[src/rtl/int_ctrl.sv]
// Push-button interrupt controller: synchronise and debounce four buttons, latch presses,
// and present the highest-priority unmasked one to the CPU, one at a time until RET.
module int_ctrl #(
  parameter logic [15:0] DEBOUNCE_CYCLES = 16'd50000,
  parameter logic [15:0] VEC_BASE        = 16'h0f80,
  parameter logic [15:0] VEC_STRIDE      = 16'h0020
) (
  input  logic        clk,
  input  logic        rst_n,
  input  logic [3:0]  buttons_raw,
  input  logic [3:0]  int_mask,
  input  logic        int_ack,
  input  logic        int_ret,
  output logic        int_req,
  output logic [1:0]  int_id,
  output logic [15:0] int_vector,
  output logic        int_active,
  output logic [3:0]  pending
);
  // state   | meaning
  // IDLE    | no request outstanding, waiting for an unmasked pending press
  // REQ     | int_req presented, id/vector frozen until int_ack
  // SERVICE | handler running, no new requests until int_ret
  typedef enum logic [1:0] {IDLE, REQ, SERVICE} state_t;

  localparam int CW = $clog2(DEBOUNCE_CYCLES) + 1;
  localparam logic [CW-1:0] CNT_LAST  = CW'(DEBOUNCE_CYCLES - 16'd1);
  localparam logic [15:0]   VEC_RESET = VEC_BASE + 16'd3 * VEC_STRIDE;

  function automatic logic [15:0] vec_of(input logic [1:0] id);
    return VEC_BASE + 16'(2'd3 - id) * VEC_STRIDE;
  endfunction

  logic [3:0]    sync_a, sync, stable, stable_d;
  logic [CW-1:0] cnt [4];
  logic [3:0]    cand, pending_nxt;
  logic [1:0]    sel, id_nxt;
  logic [15:0]   vec_nxt;
  logic          req_nxt, active_nxt, ack_take;
  state_t        state, state_nxt;

  always_ff @(posedge clk or negedge rst_n) begin
    if (!rst_n) begin
      sync_a   <= '0;
      sync     <= '0;
      stable   <= '0;
      stable_d <= '0;
      for (int i = 0; i < 4; i++) cnt[i] <= '0;
    end else begin
      sync_a   <= buttons_raw;
      sync     <= sync_a;
      stable_d <= stable;
      for (int i = 0; i < 4; i++) begin
        if (sync[i] == stable[i]) begin
          cnt[i] <= '0;
        end else if (cnt[i] == CNT_LAST) begin
          stable[i] <= ~stable[i];
          cnt[i]    <= '0;
        end else begin
          cnt[i] <= cnt[i] + 1'b1;
        end
      end
    end
  end

  assign cand = pending & ~int_mask;

  always_comb begin
    sel = 2'd0;
    for (int i = 0; i < 4; i++) if (cand[i]) sel = 2'(i);
  end

  always_comb begin
    state_nxt  = state;
    req_nxt    = int_req;
    id_nxt     = int_id;
    vec_nxt    = int_vector;
    active_nxt = int_active;
    ack_take   = 1'b0;
    case (state)
      IDLE: if (|cand) begin
        state_nxt = REQ;
        req_nxt   = 1'b1;
        id_nxt    = sel;
        vec_nxt   = vec_of(sel);
      end
      REQ: if (int_ack) begin
        state_nxt  = SERVICE;
        req_nxt    = 1'b0;
        active_nxt = 1'b1;
        ack_take   = 1'b1;
      end
      SERVICE: if (int_ret) begin
        state_nxt  = IDLE;
        active_nxt = 1'b0;
      end
      default: state_nxt = IDLE;
    endcase
  end

  // A fresh press landing on the ack edge must survive the clear.
  always_comb begin
    pending_nxt = pending;
    if (ack_take) pending_nxt[int_id] = 1'b0;
    pending_nxt = pending_nxt | (stable & ~stable_d);
  end

  always_ff @(posedge clk or negedge rst_n) begin
    if (!rst_n) begin
      state      <= IDLE;
      int_req    <= 1'b0;
      int_id     <= 2'd0;
      int_vector <= VEC_RESET;
      int_active <= 1'b0;
      pending    <= '0;
    end else begin
      state      <= state_nxt;
      int_req    <= req_nxt;
      int_id     <= id_nxt;
      int_vector <= vec_nxt;
      int_active <= active_nxt;
      pending    <= pending_nxt;
    end
  end
endmodule

[config.mk]
export PLATFORM = asap7
export DESIGN_NAME = int_ctrl
export DESIGN_NICKNAME = d
export VERILOG_FILES = /design/src/rtl/int_ctrl.sv
export SDC_FILE = /design/constraint.sdc
export NUM_CORES = 1
export LEC_CHECK = 0
export ABC_AREA = 1
export ABC_CLOCK_PERIOD_IN_PS = 240
export BUFFER_PORTS_ARGS = -buffer_cell BUFx4_ASAP7_75t_R
export CELL_PAD_IN_SITES_DETAIL_PLACEMENT = 0
export CELL_PAD_IN_SITES_GLOBAL_PLACEMENT = 2
export CORE_MARGIN = 1
export CORE_UTILIZATION = 39
export CORNER = TC
export CTS_BUF_LIST = BUFx4_ASAP7_75t_R
export DETAILED_ROUTE_END_ITERATION = 12
export PLACE_DENSITY_LB_ADDON = 0.1
export SLEW_MARGIN = 15
export SYNTH_ARGS = -nofsm -noshare
export SYNTH_HDL_FRONTEND = slang
export SYNTH_SLANG_ARGS = --single-unit
export TNS_END_PERCENT = 100
[constraint.sdc]
# times in ps, capacitances in fF
create_clock -name clk -period 240 [get_ports clk]
set_input_delay 24 -clock clk [delete_from_list [all_inputs] [get_ports clk]]
set_output_delay 24 -clock clk [all_outputs]
set_load 2 [all_outputs]
[After elaboration in Yosys (flattened, before gate mapping)]
Cells that the tools add are included.
Operators by class
  $add $sub $neg: 6
  order comparisons: 2
  equality and inequality tests: 13
  multiplexer cells: 26
  bitwise logic cells: 15
  reduce and logical (&&, ||, !) cells: 13
Operator list (count)
  two-way mux 17 bit: 8
  adder 17 x 1 -> 17 bit, second input constant: 4
  == test 17 x 16 -> 1 bit, second input constant: 4
  adder 13 x 8 -> 14 bit, first input constant: 1
  AND 4 bit: 3
  NOT 4 bit: 3
  two-way mux 2 bit: 5
  AND reduction 2 bit: 5
  AND reduction 3 bit: 3
  two-way mux 1 bit: 8
  NOT 1 bit: 8
  != test 2 bit, second input constant: 3
  case mux 2 bit (3 select lines): 1
  == test 1 bit: 4
  two-way mux 4 bit: 1
  bitwise OR 4 bit: 1
  case mux 1 bit (2 select lines): 2
  nonzero test 2 bit: 2
  OR reduction 4 bit: 1
  < comparator 2 x 3 -> 1 bit, second input constant: 1
  subtractor 2 x 2 -> 3 bit, first input constant: 1
  demux 1 bit (select 2 bit): 1
  == test 2 x 1 -> 1 bit, second input constant: 1
  == test 2 bit, second input constant: 1
  3 further kinds: 3
Word-level totals
  bits in registers: 110
  bits of input ports: 12
  output and inout port bits: 24

[Logic depth before layout (Yosys ltp)]
Gate-level depths: netlist of run 1.
  word-level depth: 8
  gate-level depth with buffers: 8
  mapped depth without buffers: 8

[Worst setup path after synthesis of run 1]
Ideal clock, no wire load.
  path type: register to register
  start: register cnt[3] in the netlist's numbering
  end: register cnt[14] in the netlist's numbering
  setup time: 22.9 ps
  arrival: 219.3 ps
  required time: 217.1 ps
  slack: -2.2 ps
  cell stages (with the launch flop): 7
  cell sequence: DFFASRHQNx1 > NOR2x1 > NAND2x2 > NOR2x2 > NAND2x2 > XNOR2x2 > NOR2x2
Between the ends
  word-level cells in the longest chain between the ends: 3
  elaborated cells between the ends (all ways): 4
RTL lines
  start: declaration: line 35  | logic [CW-1:0] cnt [4];
  start signal: indexed assignment: line 60  | cnt[i] <= cnt[i] + 1'b1;
  adder 17 x 1 -> 17 bit or == test 17 x 16 -> 1 bit (tied branches): line 60, 56
  two-way mux 17 bit (*): line 56  | end else if (cnt[i] == CNT_LAST) begin
  two-way mux 17 bit (*): line 54  | if (sync[i] == stable[i]) begin
Every way passes the cells marked *; elsewhere a longest branch is shown, timed or not.
A chain may end at the register's enable or synchronous reset.

[Worst setup path in the final report of run 1]
  start: register cnt[5] in the netlist's numbering
  end: register cnt[14] in the netlist's numbering
Same word-level chain as after synthesis.

==> impl_metrics.yaml, run 1 <==
sta:
  worst_pin_slew_ps: 161.3
  fin_worst_skew_ps: 5.213
  slew_headroom_pct: 49.59
  holdWs_ps: 6.568
  drv_slew: 0
  post-route-period-util_pct: 98.33
  hold_viol: 0
  final.min_clock_period_ps: 236.0
  rsz0062_at_grt: "true"
  setup_viol: 0
  fmax_mhz: 4237
setup_path:
  start_kind: "flip-flop"
  cp-startpoint: "cnt[5]$_DFF_PN0_"
  crit_type: "reg -> reg"
  r2r_end: "cnt[14]$_DFF_PN0_"
  crit_required_ps: 289
  slowest_stage: "DFFASRHQNx1"
  max_stage_delay_ps: 75
  rrSetupSlack_ps: 4
  r2r-start: "cnt[5]$_DFF_PN0_"
  rr_worst_depth: 6
  end_kind: "flip-flop"
  arrival_ps: 285
  path_cells: "NOR2x1 -> NAND2x1 -> NOR2x2 -> NAND2x2 -> XNOR2x2 -> NOR2x2"
  crit_path_max_fanout: 7
  crit_path_frequent_cell: "NOR2x2"
  worstSetupEndpoint: "cnt[14]$_DFF_PN0_"
clock_tree:
  cts_buffer_depth: 2
  cts_buffers: 9
  clk_latency_ps: 67
  cts_tree: "built"
  clock-root-buffer: "BUFx4"
  clock-sinks: 96
  path_clk_slew_ps: 28
  h-tree-depth: 3
run:
  drv_cap: 0
synthesis:
  yosys_warnings: 1
  synth_cells: 571
  syn_avg_cell_area_um2: 0.1397
  synthTopCellsByArea: "DFFASRHQNx1 (46%), NOR2x1 (10%), NAND2x1 (9.4%)"
  netlist_area_um2: 79.75
  synth_top_area_share_pct: 45.63
  synth_cell_types: 29
  ys_seq_area_share_pct: 45.63
  synth_area_leader_cell: "DFFASRHQNx1"
  ys_ff_latch: 96
layout:
  drive_above_1_share_pct: 27.28
  fin_area_um2: 98.58
  layout_commonest_cell: "TIEHIx1"
  syn2layout_area_growth_pct: 23.60
  fin_cells: 903
  finalNetCount: 807
  final_cell_mix: "TIEHIx1 (101), DFFASRHQNx1 (96), NOR2x1 (95), NAND2x1 (86), INVx1 (80)"
  fillerInstances: 1083
  final_core_util_pct: 49.25
  antennaDiodeCount: 0
global_route:
  grt_pass1_vias: 4949
  grt_pass1_wl_um: 2370
  grt.overflow.total: 0
  grt.total_usage_pct: 6.910
  grt_start_max_net_pins: 35
floorplan:
  row_count: 52
  initial_core_util_pct: 39.85
  die_height_um: 16.30
  die_area_um2: 265.7
  die_w_um: 16.30
  design.core.area_um2: 200.2
  io_pins: 36
outcome:
  status: "completed"
pwr:
  p_per_area_nw_per_um2: 8499
  irDropWorstVdd_mv: 2.650
  power_mw: 0.8378
  p_leak_nw: 71.91
routing:
  wl_per_cell_um: 1.564
  drtAntennaViolNets: 0
  vias: 5177
  drc_errors: 0
  avgViaCountPerCell: 5.733
  drt_iter0_markers: 61
  routed_wl_um: 1412
  drt_pass1_iterations: 3
placement:
  place_inst: 857
  hpwl_um: 1082
  placed_area_um2: 94.67
  port_buffers: 21
  gp_congestion: 0.5254
worst_hold_path:
  hold_path_class: "in -> reg"
[layer usage]
| layer | vias to the layer above | GRT usage (%) | routed length [um] |
|---|---|---|---|
| M4 | 36 | 1.364 | 55 |
| M6 | 0 | 0 | 0 |
| M3 | 125 | 14.12 | 710 |
| M2 | 2938 | 16.17 | 611 |
| M1 | 2078 | - | - |
| M5 | 0 | 2.062 | 34 |
| M7 | - | 0 | 0 |
[synth_stat cells (all sizes together)]
master     number
AO21           11
TIELO           1
TIEHI           1
AND3           23
INV            87
NAND2          93
NOR3            2
OAI21          30
OR2             6
AOI211          2
OAI22           4
OA21            8
BUF            15
AND2           23
OR4             1
AOI21          22
XOR2           12
NAND3          12
AND4            3
OR3             4
NOR2          107
DFFASRHQN      96
XNOR2           8
[state kept, by name, summed over array words and instances, names as in the netlist]
name,count
int_active,1
sync_a,4
stable_d,4
stable,4
pending,4
sync,4
int_req,1
cnt,68
state,2
int_vector,2
int_id,2
[metrics by stage]
step	worst slack, ps	setup TNS, ps
after floorplan	0.6155	0
after global placement	5.311	0
after detailed placement	2.826	0
after CTS	2.159	0
after global routing	-2.797	-9.616
final	4.002	0
[critical path, delay by kind of cell (launching register included)]
family	cells	cell delay, ps
XOR/XNOR	1	40
flip-flops	1	75
AND/OR/NAND/NOR	5	103
[report_power, final]
group	internal [mW]	switching, mW	total [mW]
clock network	0.0822	0.157	0.239
registers	0.340	0.0251	0.365
logic	0.104	0.129	0.233
[cell type report]
cell class	instances	area, um2	share of cell area [%]
repair buffers	120	10.79	10.95
well taps	104	3.033	3.076
flip-flops and latches	96	36.39	36.92
clock inverters	5	0.3353	0.3402
clock buffers	10	1.021	1.035
multi-input cells	371	38.29	38.84
inverters	87	3.907	3.964
tie cells	110	4.811	4.881
[timing repair]
| action | CTS | global route |
|---|---|---|
| hold endpoints to repair | 44 | 0 |
| setup buffers | 0 | 10 |
| setup endpoints to repair | 0 | 17 |
| resized for setup | 0 | 3 |
| hold buffers | 21 | 0 |
[kinds of logic (layout without fill, tap and decap cells)]
family,after synthesis,count (layout),synth area share (%)
simple gates,274,274,32.96
buf+inv,102,222,6.252
flops,96,96,45.63
compound gates,77,77,11.01
xor+xnor,20,20,4.040
other cells,2,110,0.1097
[worst min-delay path by stage]
stage,slack [ps],to,cells past startpoint,from
floorplan,-3,int_vector[5]$_DFFE_PN1P_,0,rst_n
global placement,37,sync_a[2]$_DFF_PN0_,1,buttons_raw[2]
detailed placement,37,sync_a[3]$_DFF_PN0_,1,buttons_raw[3]
CTS,4,int_vector[6]$_DFFE_PN1P_,4,int_mask[1]
global route,4,int_vector[6]$_DFFE_PN1P_,4,int_mask[1]
finish,7,int_vector[6]$_DFFE_PN1P_,4,int_mask[1]
No activity file was read; power rests on OpenSTA's default activity.
==> run 2: changes to the inputs <==
--- a/config.mk
+++ b/config.mk
@@ -10,6 +10,7 @@
 export BUFFER_PORTS_ARGS = -buffer_cell BUFx4_ASAP7_75t_R
 export CELL_PAD_IN_SITES_DETAIL_PLACEMENT = 0
 export CELL_PAD_IN_SITES_GLOBAL_PLACEMENT = 2
+export CORE_ASPECT_RATIO = 1.4
 export CORE_MARGIN = 1
 export CORE_UTILIZATION = 39
 export CORNER = TC
==> impl_metrics.yaml, run 2 (synthesis gave the netlist of run 1 again) <==
setup_path:
  r2r-start: "cnt[51]$_DFF_PN0_"
  end_kind: "flip-flop"
  crit_required_ps: 290
  cp_top_family: "simple AND/OR/NAND/NOR gates"
  path_cells: "NOR2x2 -> NAND2x2 -> NOR2x1 -> NAND2x1 -> XNOR2x2 -> NOR2x1"
  r2r_end: "cnt[60]$_DFF_PN0_"
  max_stage_delay_ps: 75
  start_kind: "flip-flop"
  crit_type: "reg -> reg"
  arrival_ps: 285
  crit_path_max_fanout: 5
  cp_num_buf_inv: 0
  slowest_stage: "DFFASRHQNx1"
  rrSetupSlack_ps: 4
  rr_worst_depth: 6
  crit_path_frequent_cell: "NOR2x1"
sta:
  rsz0062_at_grt: "true"
  drv_slew: 0
  slew_headroom_pct: 37.56
  post-route-period-util_pct: 98.25
  setup_viol: 0
  fmax_mhz: 4241
  worst_pin_slew_ps: 199.8
  final.min_clock_period_ps: 235.8
  hold_viol: 0
  fin_worst_skew_ps: 5.249
pwr:
  p_leak_nw: 71.44
  irDropWorstVdd_mv: 2.939
  p_per_area_nw_per_um2: 8542
routing:
  drt_pass1_iterations: 4
  vias: 5169
  drt_iter0_markers: 75
  avgViaCountPerCell: 5.600
  wl_per_cell_um: 1.557
  drc_errors: 0
  routed_wl_um: 1437
  drtAntennaViolNets: 0
layout:
  fillerInstances: 1105
  register_area_um2: 36.39
  finalNetCount: 806
  multiInputGateArea_um2: 38.58
  layout_commonest_cell: "TIEHIx1"
  final_core_util_pct: 49.25
  antennaDiodeCount: 0
  drive_above_1_share_pct: 27.91
  fin_cells: 923
  largest_register_ffs: 68
  regMostFlops: "cnt"
  syn2layout_area_growth_pct: 24.48
  final_cell_mix: "TIEHIx1 (101), DFFASRHQNx1 (96), NOR2x1 (94), NAND2x1 (82), INVx1 (80)"
  fin_area_um2: 99.28
floorplan:
  die_w_um: 14.09
  io_pins: 36
  die_height_um: 18.92
  design.core.area_um2: 201.6
  die_area_um2: 266.5
  initial_core_util_pct: 39.56
  row_count: 62
worst_hold_path:
  hold_start: "int_ret"
  hold_path_depth: 4
  hold_end: "int_active$_DFFE_PN0P_"
  hold_path_class: "in -> reg"
clock_tree:
  clock-sinks: 96
  path_clk_slew_ps: 29
  clock-root-buffer: "BUFx4"
  cts_buffer_depth: 2
  clk_latency_ps: 68
  cts_buffers: 9
  cts_tree: "built"
  h-tree-depth: 3
global_route:
  grt_pass1_vias: 5018
  grt.overflow.total: 0
  grt_start_max_net_pins: 43
  grt_pass1_wl_um: 2383
  grt.total_usage_pct: 6.977
outcome:
  status: "completed"
placement:
  place_inst: 867
  port_buffers: 21
  placed_area_um2: 94.38
  hpwl_um: 1104
  gp_congestion: 0.5410
run:
  drv_cap: 0
==> run 2: cell type report <==
class / count / share of cell area [%]
clock buffer: 9 / 0.9252
clock inverter: 7 / 0.4993
inverter: 87 / 3.936
multi-input combinational: 371 / 38.86
sequential: 96 / 36.66
tap: 124 / 3.642
tie: 110 / 4.847
timing repair buffer: 119 / 10.63
==> run 2: timing repair <==
action,CTS,global route
setup buffers,1,16
hold buffers,22,1
hold endpoints to repair,52,2
gates resized for setup,2,5
setup endpoints to repair,2,27
pin swaps,1,10
==> run 2: worst max path at each step <==
stage | endpoint | cells after the start | slack, ps | from
2_1_floorplan | cnt[14]$_DFF_PN0_ | 6 | 0.6 | cnt[0]$_DFF_PN0_
3_5_place_dp | cnt[32]$_DFF_PN0_ | 6 | 0.2 | cnt[17]$_DFF_PN0_
5_1_grt | cnt[60]$_DFF_PN0_ | 6 | -4 | cnt[51]$_DFF_PN0_
6_report | cnt[60]$_DFF_PN0_ | 6 | 4 | cnt[51]$_DFF_PN0_
4_1_cts | cnt[10]$_DFF_PN0_ | 7 | 1 | cnt[4]$_DFF_PN0_
3_3_place_gp | cnt[49]$_DFF_PN0_ | 6 | 5 | cnt[35]$_DFF_PN0_
==> run 2: metal layers <==
| layer | track usage (%) | routed length (um) | up-vias |
|---|---|---|---|
| M5 | 2.308 | 36 | 2 |
| M6 | 0 | 0 | 0 |
| M7 | 0 | 0 | - |
| M3 | 15.24 | 788 | 122 |
| M1 | - | - | 2077 |
| M2 | 14.92 | 563 | 2932 |
| M4 | 1.433 | 48 | 36 |
==> run 2: worst min-delay path: stages <==
cell and delay [ps]:
BUFx2 13, BUFx4 22, AND3x1 25, OAI21x1 10
==> run 2: where the power goes <==
group,internal (mW),leakage (nW),switching [mW]
clock network,0.0786,1.59,0.167
logic,0.108,55.5,0.129
registers,0.340,14.3,0.0253
==> run 2: through the flow <==
| step | hold slack, ps | setup WS [ps] | total power [mW] | TNS (ps) |
|---|---|---|---|---|
| 5_1_grt | 3.844 | -4.417 | 0.8865 | -9.596 |
| 3_5_place_dp | 36.57 | 0.1580 | 0.6010 | 0 |
| 4_1_cts | 0.6811 | 1.048 | 0.8517 | 0 |
| 3_3_place_gp | 36.52 | 5.176 | 0.5985 | 0 |
| 6_report | 8.588 | 4.190 | 0.8480 | 0 |
| 2_1_floorplan | -2.668 | 0.6155 | 0.5083 | 0 |
==> run 3: changes to the inputs <==
--- a/config.mk
+++ b/config.mk
@@ -5,14 +5,13 @@
 export SDC_FILE = /design/constraint.sdc
 export NUM_CORES = 1
 export LEC_CHECK = 0
-export ABC_AREA = 1
 export ABC_CLOCK_PERIOD_IN_PS = 240
 export BUFFER_PORTS_ARGS = -buffer_cell BUFx4_ASAP7_75t_R
 export CELL_PAD_IN_SITES_DETAIL_PLACEMENT = 0
 export CELL_PAD_IN_SITES_GLOBAL_PLACEMENT = 2
 export CORE_ASPECT_RATIO = 1.4
 export CORE_MARGIN = 1
-export CORE_UTILIZATION = 39
+export CORE_UTILIZATION = 40
 export CORNER = TC
 export CTS_BUF_LIST = BUFx4_ASAP7_75t_R
 export DETAILED_ROUTE_END_ITERATION = 12
==> impl_metrics.yaml, run 3 <==
synthesis:
  netlist_area_um2: 69.17
  synth_area_leader_cell: "DFFASRHQNx1"
  yosysMostFrequentCell: "DFFASRHQNx1"
  ys_ff_latch: 96
  ys_seq_area_share_pct: 52.61
  synthTopCellsByArea: "DFFASRHQNx1 (53%), AND3x1 (5.1%), OAI21x1 (4.4%)"
  synth_top_area_share_pct: 52.61
  yosys_warnings: 1
  synth_cells: 434
  syn_avg_cell_area_um2: 0.1594
  synth_cell_types: 31
  synth.top_cells.by_count: "DFFASRHQNx1 (96), AND3x1 (40), INVx1 (38)"
  postSynth.asyncResetShare_pct: 100.0
  synthFlopType: "DFFASRHQNx1"
routing:
  avgViaCountPerCell: 6.154
  drc_errors: 0
  drtAntennaViolNets: 0
  wl_m4_um: 68
  wl_per_cell_um: 1.662
  vias: 4831
  m2Wirelength_um: 486
  drt_pass1_iterations: 3
  routed_wl_um: 1305
  drt_iter0_markers: 119
  wl_m3_um: 712
setup_path:
  end_kind: "flip-flop"
  crit_required_ps: 290
  arrival_ps: 297
  crit_path_max_fanout: 5
  start_kind: "flip-flop"
  crit_type: "reg -> reg"
clock_tree:
  clock-sinks: 96
  clock-root-buffer: "BUFx4"
  cts_tree: "built"
  path_clk_slew_ps: 27
  clk_latency_ps: 67
  cts_buffer_depth: 2
  cts_buffers: 9
  h-tree-depth: 3
pwr:
  pwr-share-comb_pct: 28.7
  pwr-share-clk_pct: 26.6
  intPower_mw: 0.5417
  p_per_area_nw_per_um2: 9554
  seq_power_share_pct: 44.7
  swShare_pct: 36.60
  p_sw_mw: 0.3128
  irDropWorstVdd_mv: 4.221
  p_leak_nw: 68.29
layout:
  antennaDiodeCount: 0
  syn2layout_area_growth_pct: 29.32
  fin_area_um2: 89.45
  layout_commonest_cell: "TIEHIx1"
  finalNetCount: 679
  final_cell_mix: "TIEHIx1 (101), DFFASRHQNx1 (96), BUFx3 (91), AND3x1 (40), INVx1 (38)"
  largest_register_ffs: 68
  final_core_util_pct: 52.50
  regMostFlops: "cnt"
  drive_above_1_share_pct: 33.38
sta:
  setup_viol: 14
  slew_headroom_pct: 38.77
  fin_worst_skew_ps: 4.637
  fmax_mhz: 4042
  hold_viol: 0
  post-route-period-util_pct: 103.1
  rsz0062_at_grt: "true"
  worst_pin_slew_ps: 195.9
  setup_ws_ps: -7.395
  final.min_clock_period_ps: 247.4
  drv_slew: 0
outcome:
  violations: "negative setup slack"
  status: "complete, but fails checks"
floorplan:
  io_pins: 36
  die_height_um: 17.56
  die_area_um2: 230.2
  row_count: 57
  die_w_um: 13.11
  initial_core_util_pct: 40.60
  design.core.area_um2: 170.4
worst_hold_path:
  hold_path_class: "in -> reg"
placement:
  placed_area_um2: 85.03
  gp_congestion: 0.5164
  port_buffers: 21
  hpwl_um: 953.9
global_route:
  grt_pass1_vias: 4661
  grt_start_max_net_pins: 44
  grt_pass1_wl_um: 2155
  grt.total_usage_pct: 7.129
  grt.overflow.total: 0
run:
  drv_cap: 0
## run 3: cell count changes in the layout (fill, tap and decap cells not counted), moves of 9 or more
cell	change
NOR2x2	-12
NAND2x2	-10
NAND3x1	-9
NAND2x1	-54
OR5x1	+13
AND3x1	+17
AOI21x1	-14
BUFx3	+19
AND4x1	+11
OR3x1	+23
OR4x1	+11
NOR2x1	-80
INVx1	-42
## run 3: logic make-up after synthesis
logic type      count (synthesis)  synth area share (%)
buf+inv                        63                 5.038
simple gates                  189                 25.93
xor+xnor                       18                 4.174
other cells                     2                0.1265
flops                          96                 52.61
compound gates                 66                 12.12
## run 3: stage by stage
stage / TNS [ps] / hold slack (ps) / total power, mW / setup WS [ps] / std cells
4_1_cts: -30.27 / 0.1107 / 0.8634 / -6.559 / 778
2_1_floorplan: -179.6 / -2.668 / 0.5363 / -27.62 / 542
3_3_place_gp: -18.46 / 36.53 / 0.6227 / -6.189 / 736
6_report: -33.63 / 7.067 / 0.8546 / -7.395 / 785
3_5_place_dp: -42.30 / 36.56 / 0.6242 / -12.60 / 736
5_1_grt: -136.4 / 2.230 / 0.8929 / -12.50 / 785
## run 3: layout make-up
| type | instances | area (um2) |
|---|---|---|
| Inverter | 38 | 1.662 |
| Fill cell | 937 | 80.92 |
| Sequential cell | 96 | 36.39 |
| Tap cell | 114 | 3.324 |
| Tie cell | 110 | 4.811 |
| Clock buffer | 9 | 0.9185 |
| Clock inverter | 6 | 0.3499 |
| Multi-Input combinational cell | 273 | 29.63 |
| Timing Repair Buffer | 139 | 12.36 |
## run 3: worst paths after layout
check | from | cells after the start | slack [ps] | end
worst max-delay path | cnt[20]$_DFF_PN0_ | 5 | -7 | cnt[31]$_DFF_PN0_
worst min-delay path | int_ret | 4 | 7 | state[1]$_DFFE_PN0P_
worst max register to register | cnt[20]$_DFF_PN0_ | 5 | -7 | cnt[31]$_DFF_PN0_
worst min register to register | sync_a[0]$_DFF_PN0_ | 1 | 45 | sync[0]$_DFF_PN0_
max in group asynchronous | rst_n | 6 | 102 | cnt[5]$_DFF_PN0_
min in group asynchronous | rst_n | 5 | 18 | cnt[6]$_DFF_PN0_
## run 3: per-layer routing
metal,track usage (%),up-vias,part of all wire (%)
M7,0,-,0
M6,0,0,0
M5,2.323,0,2.8
M4,1.606,36,5.2
M3,15.79,162,55
M2,14.89,2777,37
M1,-,1856,-
## run 3: what timing repair did
action	CTS	global route
pin swaps	14	10
setup endpoints to repair	17	27
setup buffers	5	6
hold buffers	22	1
hold endpoints to repair	52	1
resized for setup	2	7
## run 3: worst max-delay path, cell delays in order (launching register included)
cell	delay, ps
DFFASRHQNx1	65
BUFx3	24
OR5x1	42
OR3x2	44
XOR2x2	36
AND2x2	19
## run 3: power by group through the flow
stage               logic, mW  registers, mW  clock network (mW)
floorplan               0.144          0.392                   0
global placement        0.231          0.392                   0
detailed placement      0.232          0.393                   0
CTS                     0.246          0.382               0.235
global route            0.260          0.385               0.248
finish                  0.245          0.382               0.227
